--- src/rtl/rf_wb_pkg.sv ---
// Shared constants and state encoding for the register-file write-back arbiter.
package rf_wb_pkg;

  localparam int unsigned XLEN_D   = 32;
  localparam int unsigned AW_D     = 5;
  localparam int unsigned NREG     = 32;
  localparam int unsigned LAST_REG = 31;

  typedef enum logic {
    ARB,
    CLEAR
  } state_t;

endpackage

--- src/rtl/rf_wb_arbiter_rr_arbiter.sv ---
// Combinational round-robin grant generator: first asserted request at or after rr_ptr wins.
module rr_arbiter #(
  parameter int unsigned NREQ = 2,
  parameter int unsigned PW   = 1
) (
  input  logic [NREQ-1:0] req,
  input  logic [PW-1:0]   rr_ptr,
  input  logic            enable,
  output logic [NREQ-1:0] grant,
  output logic [PW-1:0]   grant_idx
);

  logic          found;
  logic [PW-1:0] idx;

  always_comb begin
    grant     = '0;
    grant_idx = '0;
    found     = 1'b0;
    idx       = '0;
    if (enable) begin
      for (int unsigned off = 0; off < NREQ; off++) begin
        idx = PW'((32'(rr_ptr) + off) % NREQ);
        if (!found && req[idx]) begin
          grant[idx] = 1'b1;
          grant_idx  = idx;
          found      = 1'b1;
        end
      end
    end
  end

endmodule

--- src/rtl/rf_wb_arbiter.sv ---
// Write-back arbiter and soft-clear sequencer for the integer register file write port.
// Optional in-flight forwarding enabled by RF_WB_ARBITER_FORWARD_EN.
module rf_wb_arbiter
  import rf_wb_pkg::*;
#(
  parameter int unsigned NREQ = 2,
  parameter int unsigned XLEN = XLEN_D,
  parameter int unsigned AW   = AW_D
) (
  input  logic                 clk,
  input  logic                 rst,
  input  logic [NREQ-1:0]      req_valid,
  input  logic [NREQ*AW-1:0]   req_addr,
  input  logic [NREQ*XLEN-1:0] req_data,
  output logic [NREQ-1:0]      req_ready,
  input  logic                 clr_req,
  output logic                 busy,
  output logic                 clr_done,
  output logic                 rf_we,
  output logic [AW-1:0]        rf_addr,
  output logic [XLEN-1:0]      rf_data,
  input  logic [AW-1:0]        fwd_addr,
  output logic                 fwd_hit,
  output logic [XLEN-1:0]      fwd_data
);

  localparam int unsigned PW = (NREQ > 1) ? $clog2(NREQ) : 1;

  state_t          state_q, state_d;
  logic [PW-1:0]   rr_ptr_q, rr_ptr_d;
  logic [AW-1:0]   clr_cnt_q, clr_cnt_d;
  logic            rf_we_q, rf_we_d;
  logic [AW-1:0]   rf_addr_q, rf_addr_d;
  logic [XLEN-1:0] rf_data_q, rf_data_d;
  logic            clr_done_q, clr_done_d;

  logic [NREQ-1:0] grant;
  logic [PW-1:0]   grant_idx;
  logic            arb_en;
  logic            accept;
  logic [AW-1:0]   addr_g;
  logic [XLEN-1:0] data_g;

  // Gating with rst keeps req_ready low for the whole reset assertion.
  assign arb_en = rst && (state_q == ARB) && !clr_req;

  rr_arbiter #(
    .NREQ(NREQ),
    .PW  (PW)
  ) u_rr (
    .req      (req_valid),
    .rr_ptr   (rr_ptr_q),
    .enable   (arb_en),
    .grant    (grant),
    .grant_idx(grant_idx)
  );

  assign req_ready = grant;
  assign accept    = |(req_valid & grant);
  assign addr_g    = req_addr[grant_idx*AW +: AW];
  assign data_g    = req_data[grant_idx*XLEN +: XLEN];

  always_comb begin
    state_d    = state_q;
    rr_ptr_d   = rr_ptr_q;
    clr_cnt_d  = clr_cnt_q;
    rf_we_d    = 1'b0;
    rf_addr_d  = rf_addr_q;
    rf_data_d  = rf_data_q;
    clr_done_d = 1'b0;
    unique case (state_q)
      ARB: begin
        if (clr_req) begin
          state_d   = CLEAR;
          clr_cnt_d = AW'(1);
        end else if (accept) begin
          rf_addr_d = addr_g;
          rf_data_d = data_g;
          rf_we_d   = (addr_g != '0);
          rr_ptr_d  = (grant_idx == PW'(NREQ - 1)) ? '0 : grant_idx + 1'b1;
        end
      end
      CLEAR: begin
        rf_we_d   = 1'b1;
        rf_addr_d = clr_cnt_q;
        rf_data_d = '0;
        if (clr_cnt_q == AW'(LAST_REG)) begin
          state_d    = ARB;
          clr_cnt_d  = '0;
          clr_done_d = 1'b1;
        end else begin
          clr_cnt_d = clr_cnt_q + 1'b1;
        end
      end
      default: state_d = ARB;
    endcase
  end

  always_ff @(posedge clk or negedge rst) begin
    if (!rst) begin
      state_q    <= ARB;
      rr_ptr_q   <= '0;
      clr_cnt_q  <= '0;
      rf_we_q    <= 1'b0;
      rf_addr_q  <= '0;
      rf_data_q  <= '0;
      clr_done_q <= 1'b0;
    end else begin
      state_q    <= state_d;
      rr_ptr_q   <= rr_ptr_d;
      clr_cnt_q  <= clr_cnt_d;
      rf_we_q    <= rf_we_d;
      rf_addr_q  <= rf_addr_d;
      rf_data_q  <= rf_data_d;
      clr_done_q <= clr_done_d;
    end
  end

  assign busy     = (state_q == CLEAR);
  assign clr_done = clr_done_q;
  assign rf_we    = rf_we_q;
  assign rf_addr  = rf_addr_q;
  assign rf_data  = rf_data_q;

`ifdef RF_WB_ARBITER_FORWARD_EN
  assign fwd_hit  = rf_we_q && (rf_addr_q == fwd_addr) && (fwd_addr != '0);
  assign fwd_data = rf_data_q;
`else
  logic unused_fwd;
  assign unused_fwd = ^fwd_addr;
  assign fwd_hit    = 1'b0;
  assign fwd_data   = '0;
`endif

endmodule
--- config.mk ---
export PLATFORM = asap7
export DESIGN_NAME = rf_wb_arbiter
export DESIGN_NICKNAME = d
export VERILOG_FILES = /design/src/rtl/rf_wb_pkg.sv /design/src/rtl/rf_wb_arbiter_rr_arbiter.sv /design/src/rtl/rf_wb_arbiter.sv
export SDC_FILE = /design/constraint.sdc
export NUM_CORES = 1
export LEC_CHECK = 0
export ABC_AREA = 1
export BUFFER_PORTS_ARGS = -buffer_cell BUFx2_ASAP7_75t_R
export CAP_MARGIN = 5
export CORE_UTILIZATION = 45
export CORNER = BC
export CTS_CLUSTER_SIZE = 25
export DETAILED_ROUTE_END_ITERATION = 8
export PLACE_DENSITY = 0.74
export RECOVER_POWER = 25
export REMOVE_ABC_BUFFERS = 1
export SYNTH_ARGS = -nofsm -noshare
export SYNTH_HDL_FRONTEND = slang
export SYNTH_SLANG_ARGS = --single-unit
--- constraint.sdc ---
# times in ps, capacitances in fF
create_clock -name clk -period 595 [get_ports clk]
set_input_delay 148.75 -clock clk [delete_from_list [all_inputs] [get_ports clk]]
set_output_delay 148.75 -clock clk [all_outputs]
set_load 1 [all_outputs]
==> results of run 1 <==
## cell families after synthesis
| kind of cell | after synthesis |
|---|---|
| other | 2 |
| buffers and inverters | 111 |
| AO/OA/AOI/OAI | 120 |
| AND/OR/NAND/NOR | 44 |
| flip-flops | 46 |
## cells in the final DEF (no fill, tap or decap)
| cell type | instances |
|---|---|
| NAND2x1 | 18 |
| OAI22x1 | 32 |
| AND2x2 | 3 |
| BUFx2 | 127 |
| INVx4 | 1 |
| NOR3x1 | 2 |
| TIEHIx1 | 46 |
| AO32x1 | 1 |
| TIELOx1 | 33 |
| AOI21x1 | 8 |
| NAND3x2 | 1 |
| INVx2 | 1 |
| DFFASRHQNx1 | 46 |
| NOR2x1 | 15 |
| INVx3 | 3 |
| INVx1 | 59 |
| NOR2x2 | 1 |
| OA21x2 | 5 |
| AND3x1 | 2 |
| AOI211x1 | 1 |
| BUFx10 | 1 |
| OAI21x1 | 39 |
| BUFx3 | 1 |
| AO21x1 | 34 |
| NAND2x2 | 2 |
## critical path: cells and delay by family
| kind | cells | cell delay, ps |
|---|---|---|
| simple gates | 5 | 196 |
| buf+inv | 3 | 104 |
| compound gates | 1 | 13 |
## report_power, final
| group | total, mW | switching (mW) | internal (mW) | leakage, nW |
|---|---|---|---|---|
| Clock | 0.0552 | 0.0394 | 0.0158 | 0.375 |
| Combinational | 0.179 | 0.108 | 0.0712 | 16.6 |
| Sequential | 0.135 | 0.0209 | 0.114 | 4.85 |
## final cells by class
type,count,area (µm²)
fill,547,37.6
sequential,46,17.4
timing repair buffer,123,9.11
tap,70,2.04
tie,79,3.46
clock inverter,2,0.160
clock buffer,6,0.437
inverter,62,2.78
multi-input combinational,164,18.3
## stage by stage
stage | utilization (%) | power [mW] | setup WS, ps | hold slack (ps) | area [µm²]
after CTS | 58.8 | 0.371 | 128 | 37.5 | 53.7
final | 58.8 | 0.370 | 118 | 37.2 | 53.7
after global placement | 58.0 | 0.313 | 88.0 | 37.1 | 52.9
after global routing | 58.8 | 0.384 | 118 | 37.8 | 53.7
after detailed placement | 58.2 | 0.317 | 87.2 | 37.3 | 53.1
after floorplan | - | 0.268 | 143 | 36.3 | 42.0
## metal layers
metal	routed length [µm]	share of wire, %
M7	0	0
M3	414	42
M6	0	0
M2	343	35
M4	141	14
M5	77	7.9
## path summary, 6_finish.rpt
path	start	endpoint	slack, ps
max	rst	rf_addr[4]	118
min	rf_data[19]	rf_data[19]	37
max reg2reg	busy	rf_addr[4]	183
min reg2reg	rf_data[19]	rf_data[19]	37
max in group asynchronous	rst	rf_data[12]	402
min in group asynchronous	rst	clr_cnt_q[0]	116
## sequential cells by signal (all words and copies together) (netlist names)
| name | count |
|---|---|
| rf_data | 32 |
| clr_cnt_q | 5 |
| rf_addr | 5 |
| busy | 1 |
| clr_done | 1 |
| rf_we | 1 |
| rr_ptr_q | 1 |
==> out/qor.txt, run 1 <==
core area: 91.3 µm²
nets: 565
Non-Filler Instances: 552
slew of the pin with the lowest slew margin: 179 ps
Worst Path Max Fanout: 37
Final Hold Viols: 0
post-synth top area share: 41.1%
count leader, synth: INVx1
grt peak-use layer: M2
worst skew pair latency: 42 ps
Yosys warnings: 1
post-synthesis xor/xnor area fraction: 0%
Post-synth ARST share: 100%
Pwr per Cell Area: 6880 nW/µm²
# Post-CTS Setup Buffers: 0
Placer Congestion: 0.513
Reg clk slew, reported paths: 32 ps
number of global-route vias before repair: 3,295
die area: 137 µm²
mapped cell area: 42.5 µm²
Initial Utilization: 46.5%
remaining antenna violation count after routing: 0
most frequent cells after synthesis: 59 x INVx1, 46 x DFFASRHQNx1, 45 x BUFx2
pin count of the biggest net entering global routing: 38
clk sink count: 46
Synth Register Bits: 46
Tmin final: 477 ps
synth unique cells: 23
Die H: 11.7 µm
drc violations: 0
RSZ-0062 raised after global routing: false
Leak Pwr: 21.8 nW
Post-Synthesis Cells: 323
DRT Wirelength: 976 µm
max-cap violations: 0
Top-Level Pins: 159
Max clock buf depth: 2
via count: 3,330
TritonCTS Buffers: 5
Req. time, crit path: 622 ps
total negative slack: 0 ps
clk root buf: BUFx2
gr usage total: 8.71%
GR Util M3: 16.0%
CP startpoint kind: primary input
IO buf count: 120
Congestion Overflow GR: 0
DRT iter0 DRCs: 101
Layout Skew: 4.33 ps
Pins Over Slew Limit: 0
ratio of cells with drive above 1 in the final layout: 30.3%
register area share after synthesis: 41.1%
worst r2r path cells: 8
Peak Freq: 2100 MHz
critical path type: primary input to register
placed wire-length estimate: 754 µm
M2 GRT Util: 20.1%
CTS Hold Bufs: 0
VDD IR max: 2570 µV
first-pass GRT wire length: 1570 µm
Final Cycle Share: 80.2%
CP Capture Type: register
Die Wd: 11.7 µm
fraction of the mapped netlist area in adder cells: 0%
dominant cells by area after synthesis: DFFASRHQNx1 41%, OAI22x1 11%, OAI21x1 11%
row count: 35
hold path depth: 1
crit path cell chain: BUFx2 -> NAND3x2 -> NOR2x2 -> INVx3 -> NAND2x2 -> INVx3 -> NAND2x2 -> NOR2x1 -> AOI21x1
Rel. slew slack: 44.2%
DRT Pass-1 Iters: 4
# diodes: 0
number of setup violations in the final report: 0
DP Cell Count: 544
outcome: finished, final reports clean
slowest CP cell: NAND2x2
simple-gate share of the synthesized area: 10.3%
TritonCTS clock tree: built
Synth area leader: DFFASRHQNx1
main combinational cell family by area after synthesis: compound AO/OA/AOI/OAI gates
Avg Synthesized Cell Area: 0.131 µm²
compound-cell area share of the yosys netlist: 32.8%
worst hold path type: register to register
via-per-instance ratio: 6.03
M4 Resource Use GR: 3.50%
DR WL/cell: 1.77 µm
H-tree depth: 2
area delta synth->final: 26.5%
main flop type after synthesis: DFFASRHQNx1
crit-path max cell delay: 107 ps
Arr. time, crit path: 504 ps
post_cts resized: 0
No activity file was read; power rests on OpenSTA's default activity.
==> run 2, diff against run 1 <==
CORE_UTILIZATION = 44   (was 45)
PLACE_DENSITY = 0.76   (was 0.74)
clock period = 430 ps   (was 595 ps; I/O delays follow)
==> run 2 against run 1 <==
  * Sequential share of layout area decreased by 0.27 points
  * Cell area up 0.84%
  * Utilization shrank 1.8 points
  * Setup slack worse by 13 ps
  * Critical path depth down 4
  * Die area up 1.9%
  * Register-to-register slack got worse by 23 ps
  * Wire length is 4.6% lower
  * Via count shrank 2.3%
  * Clock skew decreased by 0.30 ps
  * Count of clock-buffer cells in the layout fell by 1
  * Largest cell class unchanged
  * Largest power group unchanged
==> out/qor.txt, run 2 (same netlist as run 1, synthesis figures left out) <==
pre-CTS setup slack: 112 ps (+25.1 ps)
Leak Pwr: 22.5 nW (+3.1%)
Layout Skew: 4.03 ps (-0.303 ps)
TritonCTS Buffers: 5 (unchanged)
Final Hold Viols: 0 (unchanged)
CP Capture Type: output pin
slowest CP cell: DFFASRHQNx1
family with the most delay on the worst path: flip-flops
part of the power in registers: 36.3% (-0.3 points)
clk sink count: 46 (unchanged)
H-tree depth: 2 (unchanged)
DR WL/cell: 1.67 µm (-5.5%)
via-per-instance ratio: 5.84 (-3.1%)
Die H: 11.8 µm (+0.94%)
pin count of the biggest net entering global routing: 43 (+13%)
Top-Level Pins: 159 (unchanged)
DRT iter0 DRCs: 58 (-43%)
ratio of cells with drive above 1 in the final layout: 30.7% (+0.43 points)
worst reg2reg path startpoint: busy
hold path depth: 1 (unchanged)
Die Wd: 11.8 µm (+0.94%)
placed wire-length estimate: 745 µm (-1.2%)
Pwr per Cell Area: 9480 nW/µm² (+38%)
Peak Freq: 3080 MHz
clk root buf: BUFx2
CTS Hold Bufs: 0 (unchanged)
CP bufs+invs: 2 (-1)
worst skew pair latency: 41 ps (about the same)
Reg clk slew, reported paths: 33 ps (about the same)
remaining antenna violation count after routing: 0 (unchanged)
number of setup violations in the final report: 0 (unchanged)
drc violations: 0 (unchanged)
setup ws final: 105 ps (-12.6 ps)
Largest register FFs: 32 (unchanged)
P_sw: 0.233 mW (+38%)
switching share of power: 45.3% (-0.24 points)
Rel. slew slack: 58.6% (+14 points)
critical path type: register to output pin
worst r2r path cells: 9 (+1)
Pins Over Slew Limit: 0 (unchanged)
total power draw: 0.514 mW (+39%)
VDD IR max: 3670 µV (+43%)
Worst Setup SP: busy
row count: 36 (+2.9%)
nets: 568 (+0.53%)
Comb pwr share: 48.8% (+0.3 points)
Arr. time, crit path: 217 ps (-287 ps)
commonest non-fill, non-tap cell in the layout: BUFx2
Worst Path Max Fanout: 10 (-73%)
# Post-CTS Setup Buffers: 0 (unchanged)
DRT Pass-1 Iters: 2 (-2)
die area: 140 µm² (+1.9%)
first-pass GRT wire length: 1470 µm (-6.4%)
Initial Utilization: 44.7% (-1.8 points)
RSZ-0062 raised after global routing: false
area delta synth->final: 27.6%
IO buf count: 120 (unchanged)
clock share of power: 14.9% (about the same)
DRT Wirelength: 931 µm (-4.6%)
post_cts resized: 0 (unchanged)
Most Frequent Cell on Critical Path: NAND2x1
CP startpoint kind: register
# diodes: 0 (unchanged)
Internal Pwr Total: 0.281 mW (+40%)
core area: 95.0 µm² (+4.0%)
total negative slack: 0 ps (unchanged)
crit-path max cell delay: 83 ps (-25 ps)
TritonCTS clock tree: built
Max clock buf depth: 2 (unchanged)
Placer Congestion: 0.489 (-4.8%)
critical path depth: 5 (-4)
fillers: 527 (-3.7%)
max-cap violations: 0 (unchanged)
Tmin final: 325 ps
outcome: finished, final reports clean
Final Cycle Share: 75.5%
hold path startpoint: rf_data[31]
Req. time, crit path: 323 ps (-300 ps)
worst hold path type: register to register
slew of the pin with the lowest slew margin: 132 ps (-46.2 ps)
gr usage total: 8.00% (-0.71 points)
most frequent cells in the layout: 126 x BUFx2, 59 x INVx1, 46 x DFFASRHQNx1, 46 x TIEHIx1, 39 x OAI21x1
via count: 3,255 (-2.3%)
Congestion Overflow GR: 0 (unchanged)
crit path cell chain: NAND2x1 -> NOR2x1 -> NAND2x1 -> INVx1 -> BUFx2
number of global-route vias before repair: 3,176 (-3.6%)
run 2: cell count changes in the layout (fill, tap and decap cells not counted), sizes merged:
cell | before | now
BUF | 129 | 131
INV | 64 | 65
run 2: stage by stage:
stage / utilization, % / instance area [µm²] / hold slack (ps) / cells
3_5_place_dp: 56.4 / 53.6 / 37.4 / 549
5_1_grt: 57.0 / 54.2 / 38.5 / 557
2_1_floorplan: - / 42.0 / 36.3 / 351
4_1_cts: 57.0 / 54.2 / 37.5 / 557
3_3_place_gp: 56.1 / 53.3 / 37.0 / 548
6_report: 57.0 / 54.2 / 37.2 / 557
run 2: cell type report:
class	count	area, µm²	share of cell area [%]
clock inverters	3	0.248	0.457
flip-flops and latches	46	17.4	32.2
inverters	62	2.78	5.14
repair buffers	126	9.49	17.5
well taps	72	2.10	3.88
multi-input cells	164	18.3	33.8
tie cells	79	3.46	6.38
clock buffers	5	0.365	0.673
run 2: worst paths after layout:
kind,endpoint,slack (ps)
max reg2reg,rf_addr[0],159
max,req_ready[0],105
min,rf_data[31],37
min reg2reg,rf_data[31],37
min in group asynchronous,busy,59
max in group asynchronous,rf_data[18],287
run 2: power groups by stage:
stage | clock network [mW] | logic [mW] | registers, mW
floorplan | 0 | 0.182 | 0.188
global placement | 0 | 0.245 | 0.190
detailed placement | 0 | 0.251 | 0.191
CTS | 0.0788 | 0.252 | 0.187
global route | 0.0832 | 0.264 | 0.189
finish | 0.0764 | 0.251 | 0.187
run 2: worst register-to-register path, stage by stage (launching register included):
cell,delay (ps)
DFFASRHQNx1,84
NAND3x2,21
NOR2x2,23
INVx3,10
NAND2x2,11
INVx3,8
NAND2x2,40
BUFx6f,36
NOR2x1,14
OAI21x1,10
run 2: metal layers:
layer  vias to the layer above  global-route usage (%)  wire [µm]
M5                           0                    3.43         85
M6                           0                       0          0
M4                          97                    3.17        125
M1                        1258                       -          -
M7                           -                       0          0
M3                         227                    15.2        414
M2                        1673                    17.8        305
==> run 3, diff against run 2 <==
CORE_UTILIZATION = 45   (was 44)
PLACE_DENSITY = 0.74   (was 0.76)
clock period = 320 ps   (was 430 ps; I/O delays follow)
==> run 3 against run 2 <==
  * Sequential power rose by 34%
  * Via count rose by 3.0%
  * Total power rose by 36%
  * First-iteration DRC count rose by 50%
==> out/qor.txt, run 3 (same netlist as run 1, synthesis figures left out) <==
first-pass GRT wire length: 1570 µm (+7.2%)
CP startpoint kind: register
DRT iter0 DRCs: 87 (+50%)
clk root buf: BUFx2
DRT Wirelength: 993 µm (+6.7%)
Tmin final: 299 ps
Top-Level Pins: 159 (unchanged)
post_cts resized: 0 (unchanged)
crit-path max cell delay: 84 ps (about the same)
Congestion Overflow GR: 0 (unchanged)
CTS Hold Bufs: 0 (unchanged)
Placer Congestion: 0.518 (+6.1%)
Die H: 11.7 µm (-0.93%)
TritonCTS Buffers: 5 (unchanged)
area delta synth->final: 27.8%
DRT Pass-1 Iters: 2 (unchanged)
P_sw: 0.322 mW (+38%)
Rel. slew slack: 64.9% (+6.3 points)
Comb pwr share: 48.1% (-0.7 points)
worst hold path type: register to register
# Post-CTS Setup Buffers: 0 (unchanged)
worst skew pair latency: 43 ps (about the same)
nets: 570 (+0.35%)
critical path type: register to output pin
total power draw: 0.698 mW (+36%)
row count: 35 (-2.8%)
most frequent cells in the layout: 127 x BUFx2, 59 x INVx1, 46 x DFFASRHQNx1, 46 x TIEHIx1, 39 x OAI21x1
clock share of power: 15.9% (+1.0 points)
remaining antenna violation count after routing: 0 (unchanged)
# diodes: 0 (unchanged)
switching share of power: 46.1% (+0.80 points)
Reg clk slew, reported paths: 34 ps (+2 ps)
Die Wd: 11.7 µm (-0.93%)
gr usage total: 8.80% (+0.80 points)
Design Area, Final: 54.3 µm² (+0.22%)
DR WL/cell: 1.78 µm (+6.7%)
Req. time, crit path: 240 ps (-83 ps)
slew of the pin with the lowest slew margin: 112 ps (-20.2 ps)
clk sink count: 46 (unchanged)
die area: 137 µm² (-1.9%)
slowest CP cell: DFFASRHQNx1
Max clock buf depth: 2 (unchanged)
pre-CTS setup slack: 48.3 ps (-64.1 ps)
part of the power in registers: 36.0% (-0.3 points)
Final Hold Viols: 0 (unchanged)
Layout Skew: 4.18 ps (+0.149 ps)
Placed Area: 53.5 µm² (-0.22%)
RSZ-0062 raised after global routing: false
drc violations: 0 (unchanged)
placed wire-length estimate: 772 µm (+3.6%)
TritonCTS clock tree: built
Worst Path Max Fanout: 10 (unchanged)
pin count of the biggest net entering global routing: 35 (-19%)
Pwr per Cell Area: 12,900 nW/µm² (+36%)
Internal Pwr Total: 0.376 mW (+34%)
Most Frequent Cell on Critical Path: NAND2x1
Leak Pwr: 22.4 nW (-0.47%)
Pins Over Slew Limit: 0 (unchanged)
Peak Freq: 3350 MHz
number of global-route vias before repair: 3,229 (+1.7%)
number of setup violations in the final report: 0 (unchanged)
setup ws final: 21.1 ps (-84.2 ps)
crit path cell chain: NAND2x1 -> NOR2x1 -> NAND2x1 -> INVx1 -> BUFx2
IO buf count: 120 (unchanged)
Arr. time, crit path: 219 ps (+2 ps)
VDD IR max: 4080 µV (+11%)
Largest register FFs: 32 (unchanged)
ratio of cells with drive above 1 in the final layout: 31.0% (+0.28 points)
Hold Slack: 37.3 ps (+0.169 ps)
CP Capture Type: output pin
H-tree depth: 2 (unchanged)
max-cap violations: 0 (unchanged)
Initial Utilization: 46.5% (+1.8 points)
core area: 91.3 µm² (-3.9%)
Final Cycle Share: 93.4%
commonest non-fill, non-tap cell in the layout: BUFx2
via count: 3,352 (+3.0%)
outcome: finished, final reports clean
via-per-instance ratio: 6.02 (+3.0%)
## run 3: cell count changes in the layout (fill, tap and decap cells not counted)
cell and delta:
CKINVDCx5p33 +1, BUFx12f -1, INVx5 -1, BUFx3 +3
INVx4 +2, BUFx6f -1, BUFx2 +1, INVx3 -2
## run 3: layout make-up
cell class	instances	area (µm²)
Inverter	62	2.78
Timing Repair Buffer	128	9.42
Tie cell	79	3.46
Clock inverter	3	0.496
Clock buffer	5	0.365
Sequential cell	46	17.4
Fill cell	505	37.0
Tap cell	70	2.04
Multi-Input combinational cell	164	18.3
## run 3: final timing paths
kind / startpoint / end / slack (ps) / depth (start not counted)
max in group asynchronous: rst / rf_data[1] / 235 / 2
min: rf_data[4] / rf_data[4] / 37 / 1
max: busy / req_ready[0] / 21 / 5
min in group asynchronous: rst / rf_addr[2] / 62 / 2
max reg2reg: busy / rf_data[2] / 60 / 6
min reg2reg: rf_data[4] / rf_data[4] / 37 / 1
## run 3: power groups by stage
stage          clock [mW]  combinational [mW]  sequential (mW)
2_1_floorplan           0               0.245            0.253
3_3_place_gp            0               0.333            0.256
3_5_place_dp            0               0.337            0.257
4_1_cts             0.112               0.338            0.252
5_1_grt             0.118               0.355            0.254
6_report            0.111               0.336            0.251
## run 3: through the flow
stage	cells	TNS, ps	util (%)
final	557	0	59.4
after global routing	557	0	59.4
after CTS	557	0	59.5
after detailed placement	549	0	58.5
after global placement	549	0	58.5
after floorplan	351	-1977	-
## run 3: routing by layer
layer / GRT usage (%) / vias up / wire length (µm)
M1: - / 1261 / -
M2: 19.8 / 1746 / 354
M3: 16.9 / 265 / 433
M4: 3.50 / 80 / 133
M5: 3.10 / 0 / 71
M6: 0 / 0 / 0
M7: 0 / - / 0
## run 3: critical path: cells and delay by family, from the launching register on
family	cells	cell delay, ps
buffers and inverters	2	27
flip-flops	1	84
AND/OR/NAND/NOR	3	65
